[src/rtl/axi_tx_pkt_fifo.sv]
// -----------------------------------------------------------------------------
// axi_tx_pkt_fifo
//
// Egress AXI-Stream transmitter. Beats from the action stage are written into a
// store-and-forward packet FIFO. A packet becomes readable only after its last
// beat has been written and committed. Packets flagged with in_drop on their
// last beat, and packets longer than DEPTH beats, are discarded. Committed
// packets are sent out on a master AXI-Stream port through a prefetching output
// register.
//
// Ports
//   clk         in   system clock
//   rst         in   asynchronous reset, active-high
//   in_valid    in   action-stage beat valid
//   in_data     in   beat data            [DATA_WIDTH]
//   in_keep     in   byte enables         [DATA_WIDTH/8]
//   in_last     in   last beat of packet
//   in_drop     in   discard request, only meaningful together with in_last
//   in_ready    out  beat accepted when in_valid && in_ready
//   tx_tvalid   out  master AXIS valid
//   tx_tdata    out  master AXIS data     [DATA_WIDTH]
//   tx_tkeep    out  master AXIS keep     [DATA_WIDTH/8]
//   tx_tlast    out  master AXIS last
//   tx_tready   in   downstream ready
//   tx_pkt_cnt  out  packets fully transmitted          [CNT_WIDTH]
//   drop_cnt    out  packets discarded (drop/oversize)  [CNT_WIDTH]
//   occupancy   out  wr_ptr - rd_ptr in beats           [AW+1]
// -----------------------------------------------------------------------------
module axi_tx_pkt_fifo #(
  parameter int DATA_WIDTH = 64,
  parameter int DEPTH      = 16,
  parameter int CNT_WIDTH  = 32
) (
  input  logic                       clk,
  input  logic                       rst,
  input  logic                       in_valid,
  input  logic [DATA_WIDTH-1:0]      in_data,
  input  logic [DATA_WIDTH/8-1:0]    in_keep,
  input  logic                       in_last,
  input  logic                       in_drop,
  output logic                       in_ready,
  output logic                       tx_tvalid,
  output logic [DATA_WIDTH-1:0]      tx_tdata,
  output logic [DATA_WIDTH/8-1:0]    tx_tkeep,
  output logic                       tx_tlast,
  input  logic                       tx_tready,
  output logic [CNT_WIDTH-1:0]       tx_pkt_cnt,
  output logic [CNT_WIDTH-1:0]       drop_cnt,
  output logic [$clog2(DEPTH):0]     occupancy
);

  localparam int KW = DATA_WIDTH / 8;
  localparam int AW = $clog2(DEPTH);
  localparam int MW = DATA_WIDTH + KW + 1;   // {last, keep, data}
  localparam logic [AW:0] DEPTH_P = (AW+1)'(DEPTH);

  typedef enum logic [1:0] {
    S_IDLE,
    S_IN_PKT,
    S_DISCARD
  } state_t;

  // Beat storage, one entry per beat.
  logic [MW-1:0] mem [DEPTH];

  // Pointers carry one extra wrap bit so full and empty are distinguishable.
  logic [AW:0] wr_ptr_q, wr_ptr_d;
  logic [AW:0] commit_ptr_q, commit_ptr_d;
  logic [AW:0] rd_ptr_q;

  state_t state_q, state_d;

  logic [CNT_WIDTH-1:0] drop_cnt_q, drop_cnt_d;
  logic [CNT_WIDTH-1:0] tx_pkt_cnt_q;

  logic                 tx_tvalid_q;
  logic [DATA_WIDTH-1:0] tx_tdata_q;
  logic [KW-1:0]        tx_tkeep_q;
  logic                 tx_tlast_q;

  logic [AW:0] fill_level;
  logic [AW:0] pkt_len_next;
  logic        full;
  logic        accept;
  logic        mem_we;
  logic        commit_avail;
  logic        out_adv;

  // fill_level and full come from registered pointers only, so a read in this
  // cycle frees space for the writer one cycle later and tx_tready never
  // reaches in_ready combinationally.
  assign fill_level   = wr_ptr_q - rd_ptr_q;
  assign full         = (fill_level == DEPTH_P);
  // Length of the current packet if the beat offered now were stored.
  assign pkt_len_next = wr_ptr_q + 1'b1 - commit_ptr_q;

  assign in_ready = !rst && ((state_q == S_DISCARD) || !full);
  assign accept   = in_valid && in_ready;

  // ---------------------------------------------------------------------------
  // Write FSM: state register
  // ---------------------------------------------------------------------------
  always_ff @(posedge clk or posedge rst) begin
    if (rst) begin
      state_q      <= S_IDLE;
      wr_ptr_q     <= '0;
      commit_ptr_q <= '0;
      drop_cnt_q   <= '0;
    end else begin
      state_q      <= state_d;
      wr_ptr_q     <= wr_ptr_d;
      commit_ptr_q <= commit_ptr_d;
      drop_cnt_q   <= drop_cnt_d;
    end
  end

  // ---------------------------------------------------------------------------
  // Write FSM: next state
  // ---------------------------------------------------------------------------
  always_comb begin
    state_d      = state_q;
    wr_ptr_d     = wr_ptr_q;
    commit_ptr_d = commit_ptr_q;
    drop_cnt_d   = drop_cnt_q;
    mem_we       = 1'b0;

    case (state_q)
      S_IDLE, S_IN_PKT: begin
        if (accept) begin
          // The slot at wr_ptr is always free here (not full), so writing it
          // is harmless even when the packet is about to be rewound.
          mem_we   = 1'b1;
          wr_ptr_d = wr_ptr_q + 1'b1;
          if (in_last) begin
            state_d = S_IDLE;
            if (in_drop) begin
              wr_ptr_d   = commit_ptr_q;
              drop_cnt_d = drop_cnt_q + 1'b1;
            end else begin
              commit_ptr_d = wr_ptr_q + 1'b1;
            end
          end else if (pkt_len_next == DEPTH_P) begin
            // A non-last beat filling a whole FIFO's worth: the packet can
            // never be committed, so rewind now and swallow the rest.
            wr_ptr_d   = commit_ptr_q;
            drop_cnt_d = drop_cnt_q + 1'b1;
            state_d    = S_DISCARD;
          end else begin
            state_d = S_IN_PKT;
          end
        end
      end

      S_DISCARD: begin
        if (accept && in_last) begin
          state_d = S_IDLE;
        end
      end

      default: begin
        state_d = S_IDLE;
      end
    endcase
  end

  always_ff @(posedge clk) begin
    if (mem_we) begin
      mem[wr_ptr_q[AW-1:0]] <= {in_last, in_keep, in_data};
    end
  end

  // ---------------------------------------------------------------------------
  // Read side: prefetching output register
  // ---------------------------------------------------------------------------
  assign commit_avail = (rd_ptr_q != commit_ptr_q);
  assign out_adv      = !tx_tvalid_q || tx_tready;

  always_ff @(posedge clk or posedge rst) begin
    if (rst) begin
      rd_ptr_q     <= '0;
      tx_tvalid_q  <= 1'b0;
      tx_tdata_q   <= '0;
      tx_tkeep_q   <= '0;
      tx_tlast_q   <= 1'b0;
      tx_pkt_cnt_q <= '0;
    end else begin
      if (out_adv) begin
        if (commit_avail) begin
          {tx_tlast_q, tx_tkeep_q, tx_tdata_q} <= mem[rd_ptr_q[AW-1:0]];
          rd_ptr_q    <= rd_ptr_q + 1'b1;
          tx_tvalid_q <= 1'b1;
        end else begin
          tx_tvalid_q <= 1'b0;
        end
      end
      if (tx_tvalid_q && tx_tready && tx_tlast_q) begin
        tx_pkt_cnt_q <= tx_pkt_cnt_q + 1'b1;
      end
    end
  end

  assign tx_tvalid  = tx_tvalid_q;
  assign tx_tdata   = tx_tdata_q;
  assign tx_tkeep   = tx_tkeep_q;
  assign tx_tlast   = tx_tlast_q;
  assign tx_pkt_cnt = tx_pkt_cnt_q;
  assign drop_cnt   = drop_cnt_q;
  assign occupancy  = fill_level;

endmodule

[config.mk]
export PLATFORM = ihp-sg13g2
export DESIGN_NAME = axi_tx_pkt_fifo
export DESIGN_NICKNAME = d
export VERILOG_FILES = /design/src/rtl/axi_tx_pkt_fifo.sv
export SDC_FILE = /design/constraint.sdc
export NUM_CORES = 1
export LEC_CHECK = 0
export BUFFER_PORTS_ARGS = -buffer_cell sg13g2_buf_2
export CORE_UTILIZATION = 55
export CTS_CLUSTER_DIAMETER = 120
export DETAILED_ROUTE_END_ITERATION = 8
export PLACE_DENSITY_LB_ADDON = 0.05
export RECOVER_POWER = 25
export SLEW_MARGIN = 30
export SYNTH_ARGS = -nofsm -noshare
export SYNTH_HDL_FRONTEND = slang
export SYNTH_SLANG_ARGS = --single-unit
[constraint.sdc]
create_clock -name clk -period 3.85 [get_ports clk]
set_input_delay 0.5775 -clock clk [delete_from_list [all_inputs] [get_ports clk]]
set_output_delay 0.5775 -clock clk [all_outputs]
set_load 0.01 [all_outputs]
==> results of run 1 <==
critical path, cell delays in order, from the launching register on:
cell,delay [ns]
dfrbpq_1,0.25
buf_1,0.24
nand2b_2,0.11
o21ai_1,0.17
nor4_1,0.09
or3_1,0.14
nand4_1,0.11
nor2b_1,0.25
buf_1,0.20
buf_1,0.18
and3_1,0.31
buf_1,0.34
buf_1,0.34
mux2_1,0.23
worst max-delay path by stage:
| stage | startpoint | endpoint | slack (ns) | cells after the start |
|---|---|---|---|---|
| 2_1_floorplan | rst | mem[5][12]$_DFFE_PP_ | 0.91 | 11 |
| 3_3_place_gp | rst | mem[10][36]$_DFFE_PP_ | 0.92 | 10 |
| 3_5_place_dp | rst | mem[10][36]$_DFFE_PP_ | 0.90 | 10 |
| 4_1_cts | rd_ptr_q[0]$_DFFE_PP0P_ | mem[0][32]$_DFFE_PP_ | 0.89 | 14 |
| 5_1_grt | rd_ptr_q[0]$_DFFE_PP0P_ | mem[10][36]$_DFFE_PP_ | 0.49 | 12 |
| 6_report | rd_ptr_q[0]$_DFFE_PP0P_ | mem[8][15]$_DFFE_PP_ | 0.78 | 13 |
layer usage:
| metal | track usage [%] | share of wire (%) | vias to the layer above |
|---|---|---|---|
| Metal4 | 0.0174 | 0.57 | 4 |
| Metal5 | 0 | 0.018 | - |
| Metal3 | 18.1 | 47 | 171 |
| Metal1 | - | - | 17200 |
| Metal2 | 24.0 | 52 | 14900 |
cells in the mapped netlist, types with 6 or more instances:
library cell  number
a22oi_1            6
and2_1             9
and3_1            13
and4_1             6
buf_1            259
buf_16           103
buf_2             16
buf_4             29
buf_8             28
dfrbpq_1        1323
inv_1             24
mux2_1          1248
mux4_1           365
nand2_1           34
nand2b_1           8
nand3_1           27
nand4_1           15
nor2_1            30
nor2b_1            8
nor3_1             9
o21ai_1           10
xnor2_1           56
xor2_1            33
registers in the layout (all words and copies together) (netlist names):
signal / cells
tx_tvalid: 1
commit_ptr_q: 5
tx_tdata: 64
rd_ptr_q: 5
tx_tlast: 1
mem: 1168
tx_pkt_cnt: 32
tx_tkeep: 8
wr_ptr_q: 5
state_q: 2
drop_cnt: 32
cell families (layout without fill, tap and decap cells):
kind of cell,after synthesis,count (layout),synth area share [%]
muxes,1613,1613,32.5
AOI/OAI and AO/OA,21,21,0.192
xor gates and xnor gates,89,89,1.15
DFF,1323,1323,57.6
buffers and inverters,459,997,7.03
other,1,1168,0.00645
and+or+nand+nor,185,185,1.58
cell type report:
cell class / count / area (um2) / share of cell area (%)
Inverter: 24 / 131 / 0.101
Tie cell: 1168 / 8480 / 6.57
Sequential cell: 1323 / 64800 / 50.2
Clock buffer: 222 / 10100 / 7.81
Timing Repair Buffer: 751 / 5690 / 4.41
Multi-Input combinational cell: 1908 / 39800 / 30.9
power groups by stage:
| stage | clock network [mW] | registers, mW | logic (mW) |
|---|---|---|---|
| floorplan | 0 | 27.3 | 10.5 |
| global placement | 0 | 28.0 | 12.4 |
| detailed placement | 0 | 28.0 | 12.5 |
| CTS | 12.6 | 27.9 | 12.6 |
| global route | 13.1 | 28.3 | 13.3 |
| finish | 12.6 | 27.8 | 12.4 |
stage by stage:
stage               utilization (%)  hold slack [ns]  power (mW)
floorplan                         -            0.254        37.8
finish                         63.5            0.272        52.8
global placement               58.7            0.267        40.4
global route                   63.5            0.226        54.7
detailed placement             58.7            0.271        40.6
CTS                            63.6            0.222        53.2
==> impl_metrics.yaml, run 1 <==
layout:
  nets: 5469
  fin_cells: 5396
  antenna_cells: 0
  fin_area_um2: 129000
  nFillCells: 8993
  drive_gt1_share_pct: 6.36
  mostFrequentLayoutCells: "dfrbpq_1 (1323), mux2_1 (1248), tiehi (1168)"
  mostFrequentLayoutCell: "dfrbpq_1"
  syn_to_final_growth_pct: 14.6
timing:
  finalSetupViolations: 0
  setup_ws_ns: 0.784
  tightest_slew_ns: 0.778
  fin_skew_ns: 0.0203
  slew_headroom_pct: 69.0
  maxSlewViolCount: 0
  hold_viol_final: 0
  drv_fanout: 1
  max_freq_mhz: 326
  rsz0062_at_grt: "false"
  finalCritPeriodShare_pct: 79.6
  finalCriticalPeriod_ns: 3.07
  tns_ns: 0
placement:
  gp_congestion: 0.466
  dp_cells: 5174
  dp_hpwl_mm: 142
  place_worst_setup_slack_ns: 0.895
  portBuffers: 221
  placed_area_um2: 119000
drt:
  wl_metal3_mm: 91.8
  wl_metal2_mm: 101
  ant_nets: 0
  detailedRoute.firstIterationViolations: 1171
  wl_per_cell_um: 35.9
  totalWireLength_mm: 194
  metal4WireLength_mm: 1.11
  drc: 0
  post_drt_via_cell_ratio: 5.98
  first_pass_iters: 7
  vias: 32300
die:
  tap_cells: 0
  initial_core_util_pct: 55.4
  die_w_um: 487
  die_y_um: 487
  core_region_area_um2: 203000
  rows: 119
  dieArea_um2: 238000
  ioPinCount: 222
critical_path:
  rr_startpoint: "rd_ptr_q[0]$_DFFE_PP0P_"
  crit_type: "reg -> reg"
  r2r_slack_ns: 0.78
  worstPathArrival_ns: 3.36
  rr_worst_depth: 13
  rr_endpoint: "mem[8][15]$_DFFE_PP_"
  required_ns: 4.14
  endpoint_kind: "flop"
  cp_max_fo: 8
  start_kind: "flop"
global_route:
  grt-ovfl-total: 0
  antenna_found_initial: 0
  gr-usage-all-layers_pct: 10.4
  grt_pass1_vias: 36500
  grt_pass1_wl_mm: 288
  grt_max_degree: 17
outcome:
  outcome: "complete, but fails checks"
  violations: "fanout limit"
power:
  irDropWorstVdd_mv: 6.65
  p_sw_mw: 10.4
  switching_share_pct: 19.7
  pwr-share-clk_pct: 23.8
  intPower_mw: 42.4
  power_density_nw_per_um2: 409
  seq_power_share_pct: 52.8
  p_leak_nw: 5610
  combPwrFrac_pct: 23.4
synthesis:
  synth.avg_cell_area_um2: 30.5
  synth_flop_cell: "dfrbpq_1"
  netlist_area_um2: 113000
  netlist.top_cell.by_area: "dfrbpq_1"
  seq_area_frac_synth_pct: 57.6
  yosysTopAreaCellShare_pct: 57.6
  ys_seq_elements: 1323
  synthCells: 3691
  synth_warnings: 1
  synth.distinct_cells: 40
  ys_top_cells_by_area: "dfrbpq_1 (58%), mux2_1 (20%), mux4_1 (12%), buf_16 (4.2%), buf_1 (1.7%)"
clock_tree:
  cts_sinks: 1323
  cts_resized: 0
  postCtsHoldBufs: 0
  clk_latency_ns: 0.43
  htreeDepth: 5
  cts_tree: "built"
  cts-root-buf: "buf_16"
  clockBufferDepth: 4
  clkTransAtPathRegs_ns: 0.02
  cts_setup_buffers: 0
  cts_made_buffers: 215
hold_path:
  min_from: "drop_cnt[31]$_DFFE_PP0P_"
  min_path_type: "reg -> reg"
  hold_path_depth: 1
  min_to: "drop_cnt[31]$_DFFE_PP0P_"
job:
  cap_violations: 0
(Power assumes the default switching activity.)
==> run 2, diff against run 1 <==
ABC_AREA = 1   (was not set)
CORE_UTILIZATION = 60   (was 55)
clock period = 3.1 ns   (was 3.85 ns; I/O delays follow)
==> impl_metrics.yaml, run 2 <==
critical_path:
  cp_slowest_cell: "nand2_1"
  cpMostUsedCell: "nand2_1"
  start_kind: "flop"
  required_ns: 3.38
  worstPathArrival_ns: 3.12
  crit_family: "simple AND/OR/NAND/NOR gates"
  crit_type: "reg -> reg"
  cpPeakStageDelay_ns: 0.58
  endpoint_kind: "flop"
  path_cells: "buf_1 > inv_1 > nand2_1 > nand2_2 > nand2_1 > nand2_2 > nand2_1 > nand4_1 > inv_4 > nand2_1 > nor2_2 > nand2_1 > buf_8 > buf_2 > o21ai_1"
  cp_max_fo: 8
  worst-path-buf-inv: 5
timing:
  hold_viol_final: 0
  maxSlewViolCount: 0
  fin_skew_ns: 0.0139
  drv_fanout: 1
  finalCriticalPeriod_ns: 2.83
  finalCritPeriodShare_pct: 91.4
  finalSetupViolations: 0
  max_freq_mhz: 353
  rsz0062_at_grt: "false"
  slew_headroom_pct: 71.7
  tightest_slew_ns: 0.710
  tns_ns: 0
  setup_ws_ns: 0.268
layout:
  antenna_cells: 0
  nets: 8578
  largest_reg_flops: 1168
  mostFrequentLayoutCells: "nand2_1 (1390), o21ai_1 (1349), dfrbpq_1 (1323)"
  syn_to_final_growth_pct: 19.7
  mostFrequentLayoutCell: "nand2_1"
  drive_gt1_share_pct: 4.64
outcome:
  outcome: "complete, but fails checks"
  violations: "fanout limit"
clock_tree:
  cts_resized: 0
  clockBufferDepth: 4
  clkTransAtPathRegs_ns: 0.02
  clk_latency_ns: 0.43
  postCtsHoldBufs: 0
  cts-root-buf: "buf_16"
  cts_made_buffers: 215
  cts_tree: "built"
  htreeDepth: 5
  cts_setup_buffers: 0
  cts_sinks: 1323
global_route:
  grt-ovfl-total: 0
  antenna_found_initial: 0
  grt_pass1_wl_mm: 366
  grt_pass1_vias: 51000
  gr-usage-all-layers_pct: 14.1
  grt_max_degree: 17
placement:
  dp_hpwl_mm: 178
  place_worst_setup_slack_ns: 0.367
  portBuffers: 221
  gp_congestion: 0.483
drt:
  vias: 51100
  wl_per_cell_um: 28.3
  detailedRoute.firstIterationViolations: 3357
  ant_nets: 0
  drc: 0
  first_pass_iters: 5
  post_drt_via_cell_ratio: 6.01
  totalWireLength_mm: 240
die:
  dieArea_um2: 215000
  initial_core_util_pct: 60.3
  ioPinCount: 222
  tap_cells: 0
  die_y_um: 464
  core_region_area_um2: 183000
  die_w_um: 464
  rows: 113
power:
  power_density_nw_per_um2: 485
  p_leak_nw: 3970
  irDropWorstVdd_mv: 16.4
synthesis:
  netlist_area_um2: 110000
  synthCells: 6550
  yosysTopAreaCellShare_pct: 58.7
  netlist.top_cell.by_area: "dfrbpq_1"
  synth.most_common_cell: "nand2_1"
  seq_area_frac_synth_pct: 58.7
  synth.distinct_cells: 35
  synth_top_cells_by_count: "nand2_1 (1388), o21ai_1 (1349), dfrbpq_1 (1323)"
  ys_seq_elements: 1323
  ys_top_cells_by_area: "dfrbpq_1 (59%), o21ai_1 (11%), nand2_1 (9.1%), nand3_1 (4.5%), nand2b_1 (3.4%)"
  synth_warnings: 1
  synth.avg_cell_area_um2: 16.9
  synth_flop_cell: "dfrbpq_1"
job:
  cap_violations: 0
hold_path:
  min_path_type: "in -> reg"
-- run 2: changes by cell type after synthesis, sizes merged, moves of 73 or more --
cell | previous run | this run
nand2 | 35 | 1398
o21ai | 10 | 1349
mux2 | 1248 | 0
nand3 | 27 | 545
nand2b | 10 | 415
mux4 | 365 | 0
a21oi | 3 | 285
buf | 435 | 609
inv | 24 | 150
nor2 | 31 | 134
a221oi | 1 | 85
a21o | 1 | 74
-- run 2: cell type report --
cell class | instances | area, um2
Fill cell | 8395 | 50900
Clock buffer | 222 | 10100
Multi-Input combinational cell | 4467 | 39100
Sequential cell | 1323 | 64800
Inverter | 150 | 842
Timing Repair Buffer | 1175 | 8940
Tie cell | 1168 | 8480
-- run 2: through the flow --
| step | instance area (um2) | util [%] | instances | total power [mW] | hold WS [ns] |
|---|---|---|---|---|---|
| 2_1_floorplan | 119000 | - | 7717 | 43.3 | 0.265 |
| 3_3_place_gp | 122000 | 66.9 | 8283 | 47.9 | 0.269 |
| 3_5_place_dp | 122000 | 66.9 | 8283 | 48.5 | 0.278 |
| 4_1_cts | 133000 | 72.4 | 8505 | 64.1 | 0.123 |
| 5_1_grt | 132000 | 72.2 | 8505 | 66.9 | 0.134 |
| 6_report | 132000 | 72.2 | 8505 | 64.1 | 0.225 |
-- run 2: final timing paths --
| check | endpoint | cells past startpoint | start | slack, ns |
|---|---|---|---|---|
| max | mem[2][60]$_DFFE_PP_ | 15 | rd_ptr_q[3]$_DFFE_PP0P_ | 0.27 |
| min | mem[9][60]$_DFFE_PP_ | 3 | in_data[60] | 0.22 |
| max reg2reg | mem[2][60]$_DFFE_PP_ | 15 | rd_ptr_q[3]$_DFFE_PP0P_ | 0.27 |
| min reg2reg | tx_pkt_cnt[31]$_DFFE_PP0P_ | 1 | tx_pkt_cnt[31]$_DFFE_PP0P_ | 0.28 |
| max in group asynchronous | tx_tdata[41]$_DFFE_PP0P_ | 6 | rst | 1.36 |
| min in group asynchronous | tx_tdata[2]$_DFFE_PP0P_ | 3 | rst | 0.69 |
-- run 2: cell families (layout without fill, tap and decap cells) --
logic type      Yosys count  after routing  share of synthesized area [%]
buf+inv                 759           1547                           5.93
flops                  1323           1323                           58.7
xor+xnor                 62             62                          0.815
other cells               1           1168                        0.00657
simple gates           2551           2551                           18.6
compound gates         1854           1854                           16.0
-- run 2: metal layers --
layer   part of all wire (%)  track usage [%]  vias up  wire length, um
Metal4                   4.1            0.342       16             9910
Metal3                    44             22.5     1377           106000
Metal1                     -                -    25900                -
Metal5                 0.033                0        -               80
Metal2                    52             34.5    23800           124000
-- run 2: report_power, final --
part	internal (mW)	total, mW	switching (mW)
clock network	10.4	15.6	5.19
logic	5.34	14.5	9.13
registers	31.9	34.1	2.22
total	47.6	64.1	16.5
-- run 2: worst reg2reg max path, stage delays in order, from the launching register on --
cell      delay (ns)
dfrbpq_1        0.20
buf_1           0.22
inv_1           0.22
nand2_1         0.10
nand2_2         0.06
nand2_1         0.04
nand2_2         0.12
nand2_1         0.06
nand4_1         0.29
inv_4           0.10
nand2_1         0.09
nor2_2          0.10
nand2_1         0.58
buf_8           0.25
buf_2           0.15
o21ai_1         0.12
==> run 3, diff against run 2 <==
CELL_PAD_IN_SITES_DETAIL_PLACEMENT = 1   (was not set)
CELL_PAD_IN_SITES_GLOBAL_PLACEMENT = 1   (was not set)
CORE_ASPECT_RATIO = 2   (was not set)
CORE_UTILIZATION = 50   (was 60)
==> impl_metrics.yaml, run 3 (same netlist as run 2, synthesis figures left out) <==
power:
  irDropWorstVdd_mv: 22.7
  p_total_mw: 65.1
  p_leak_nw: 5360
  power_density_nw_per_um2: 490
drt:
  totalWireLength_mm: 272
  post_drt_via_cell_ratio: 6.10
  wl_per_cell_um: 32.0
  ant_nets: 0
  first_pass_iters: 5
  drc: 0
  vias: 51900
  detailedRoute.firstIterationViolations: 3020
timing:
  tightest_slew_ns: 0.691
  slew_headroom_pct: 72.5
  hold_viol_final: 0
  tns_ns: 0
  finalCriticalPeriod_ns: 2.82
  fin_skew_ns: 0.0193
  finalCritPeriodShare_pct: 91.0
  rsz0062_at_grt: "false"
  max_freq_mhz: 354
  setup_ws_ns: 0.277
  drv_fanout: 1
  maxSlewViolCount: 0
  finalSetupViolations: 0
global_route:
  grt-ovfl-total: 0
  grt_pass1_wl_mm: 408
  grt_pass1_vias: 53200
  grt_max_degree: 17
  antenna_found_initial: 1
  gr-usage-all-layers_pct: 13.5
layout:
  final_util_pct: 60.5
  drive_gt1_share_pct: 5.56
  mostFrequentLayoutCells: "nand2_1 (1389), o21ai_1 (1349), dfrbpq_1 (1323)"
  antenna_cells: 0
  syn_to_final_growth_pct: 20.1
  largest_reg_flops: 1168
  mostFrequentLayoutCell: "nand2_1"
  nFillCells: 14300
  nets: 8585
die:
  die_y_um: 700
  core_region_area_um2: 219000
  dieArea_um2: 257000
  ioPinCount: 222
  rows: 175
  tap_cells: 0
  die_w_um: 367
  initial_core_util_pct: 50.3
critical_path:
  crit_family: "simple AND/OR/NAND/NOR gates"
  endpoint_kind: "flop"
  cp_slowest_cell: "nand4_1"
  worst-path-buf-inv: 4
  worstPathArrival_ns: 3.11
  required_ns: 3.39
  cpPeakStageDelay_ns: 0.39
  crit_type: "reg -> reg"
  cp_max_fo: 8
  start_kind: "flop"
  path_cells: "inv_1 > nor2_2 > a21oi_2 > nand2_2 > nand3_1 > nand3_1 > nand2_2 > nand2_1 > nand4_1 > nor3_2 > nand2_1 > buf_1 > buf_1 > buf_1 > o21ai_1"
  r2r_slack_ns: 0.28
  cpMostUsedCell: "buf_1"
clock_tree:
  clockBufferDepth: 4
  cts_tree: "built"
  clk_latency_ns: 0.44
  clkTransAtPathRegs_ns: 0.02
  cts-root-buf: "buf_16"
  htreeDepth: 5
  postCtsHoldBufs: 0
  cts_resized: 0
  cts_sinks: 1323
  cts_setup_buffers: 0
  cts_made_buffers: 215
outcome:
  violations: "fanout limit"
  outcome: "complete, but fails checks"
placement:
  dp_hpwl_mm: 208
  portBuffers: 221
  place_worst_setup_slack_ns: 0.368
  gp_congestion: 0.515
job:
  cap_violations: 0
hold_path:
  min_path_type: "in -> reg"
## run 3: cell types whose count changed in the layout (fill, tap and decap cells not counted), sizes merged
| cell | change |
|---|---|
| buf | +7 |
## run 3: final cells by class
cell class | count | area [um2] | area share, %
clock buffers | 222 | 10100 | 7.59
tie cells | 1168 | 8480 | 6.39
repair buffers | 1182 | 9430 | 7.11
multi-input cells | 4467 | 39100 | 29.4
flip-flops and latches | 1323 | 64800 | 48.8
inverters | 150 | 835 | 0.629
## run 3: final timing paths
check / endpoint / depth (start not counted) / start
max in group asynchronous: tx_pkt_cnt[7]$_DFFE_PP0P_ / 7 / rst
min: mem[14][67]$_DFFE_PP_ / 3 / in_keep[3]
max reg2reg: mem[5][51]$_DFFE_PP_ / 15 / wr_ptr_q[1]$_DFFE_PP0P_
min reg2reg: mem[5][67]$_DFFE_PP_ / 2 / mem[5][67]$_DFFE_PP_
max: mem[5][51]$_DFFE_PP_ / 15 / wr_ptr_q[1]$_DFFE_PP0P_
min in group asynchronous: state_q[0]$_DFFE_PP0P_ / 2 / rst
## run 3: metal layers
metal	up-vias	wire [um]	GRT usage [%]	part of all wire, %
Metal1	25900	-	-	-
Metal2	24800	155000	36.2	57
Metal3	1192	107000	19.0	39
Metal4	15	9860	0.337	3.6
Metal5	-	166	0	0.061
## run 3: report_power, final
group          switching (mW)  total [mW]  internal, mW
clock                    5.34        15.8          10.4
sequential               2.26        34.1          31.9
combinational            9.70        15.2          5.49
## run 3: per-stage QoR
step	cells	area (um2)	hold slack, ns
after floorplan	7717	119000	0.265
after global placement	8290	123000	0.275
after detailed placement	8290	123000	0.279
after CTS	8512	133000	0.0670
after global routing	8512	133000	0.0635
final	8512	133000	0.216
## run 3: tightest hold or removal path, stage by stage
cell     delay [ns]
buf_2          0.06
inv_1          0.04
o21ai_1        0.06
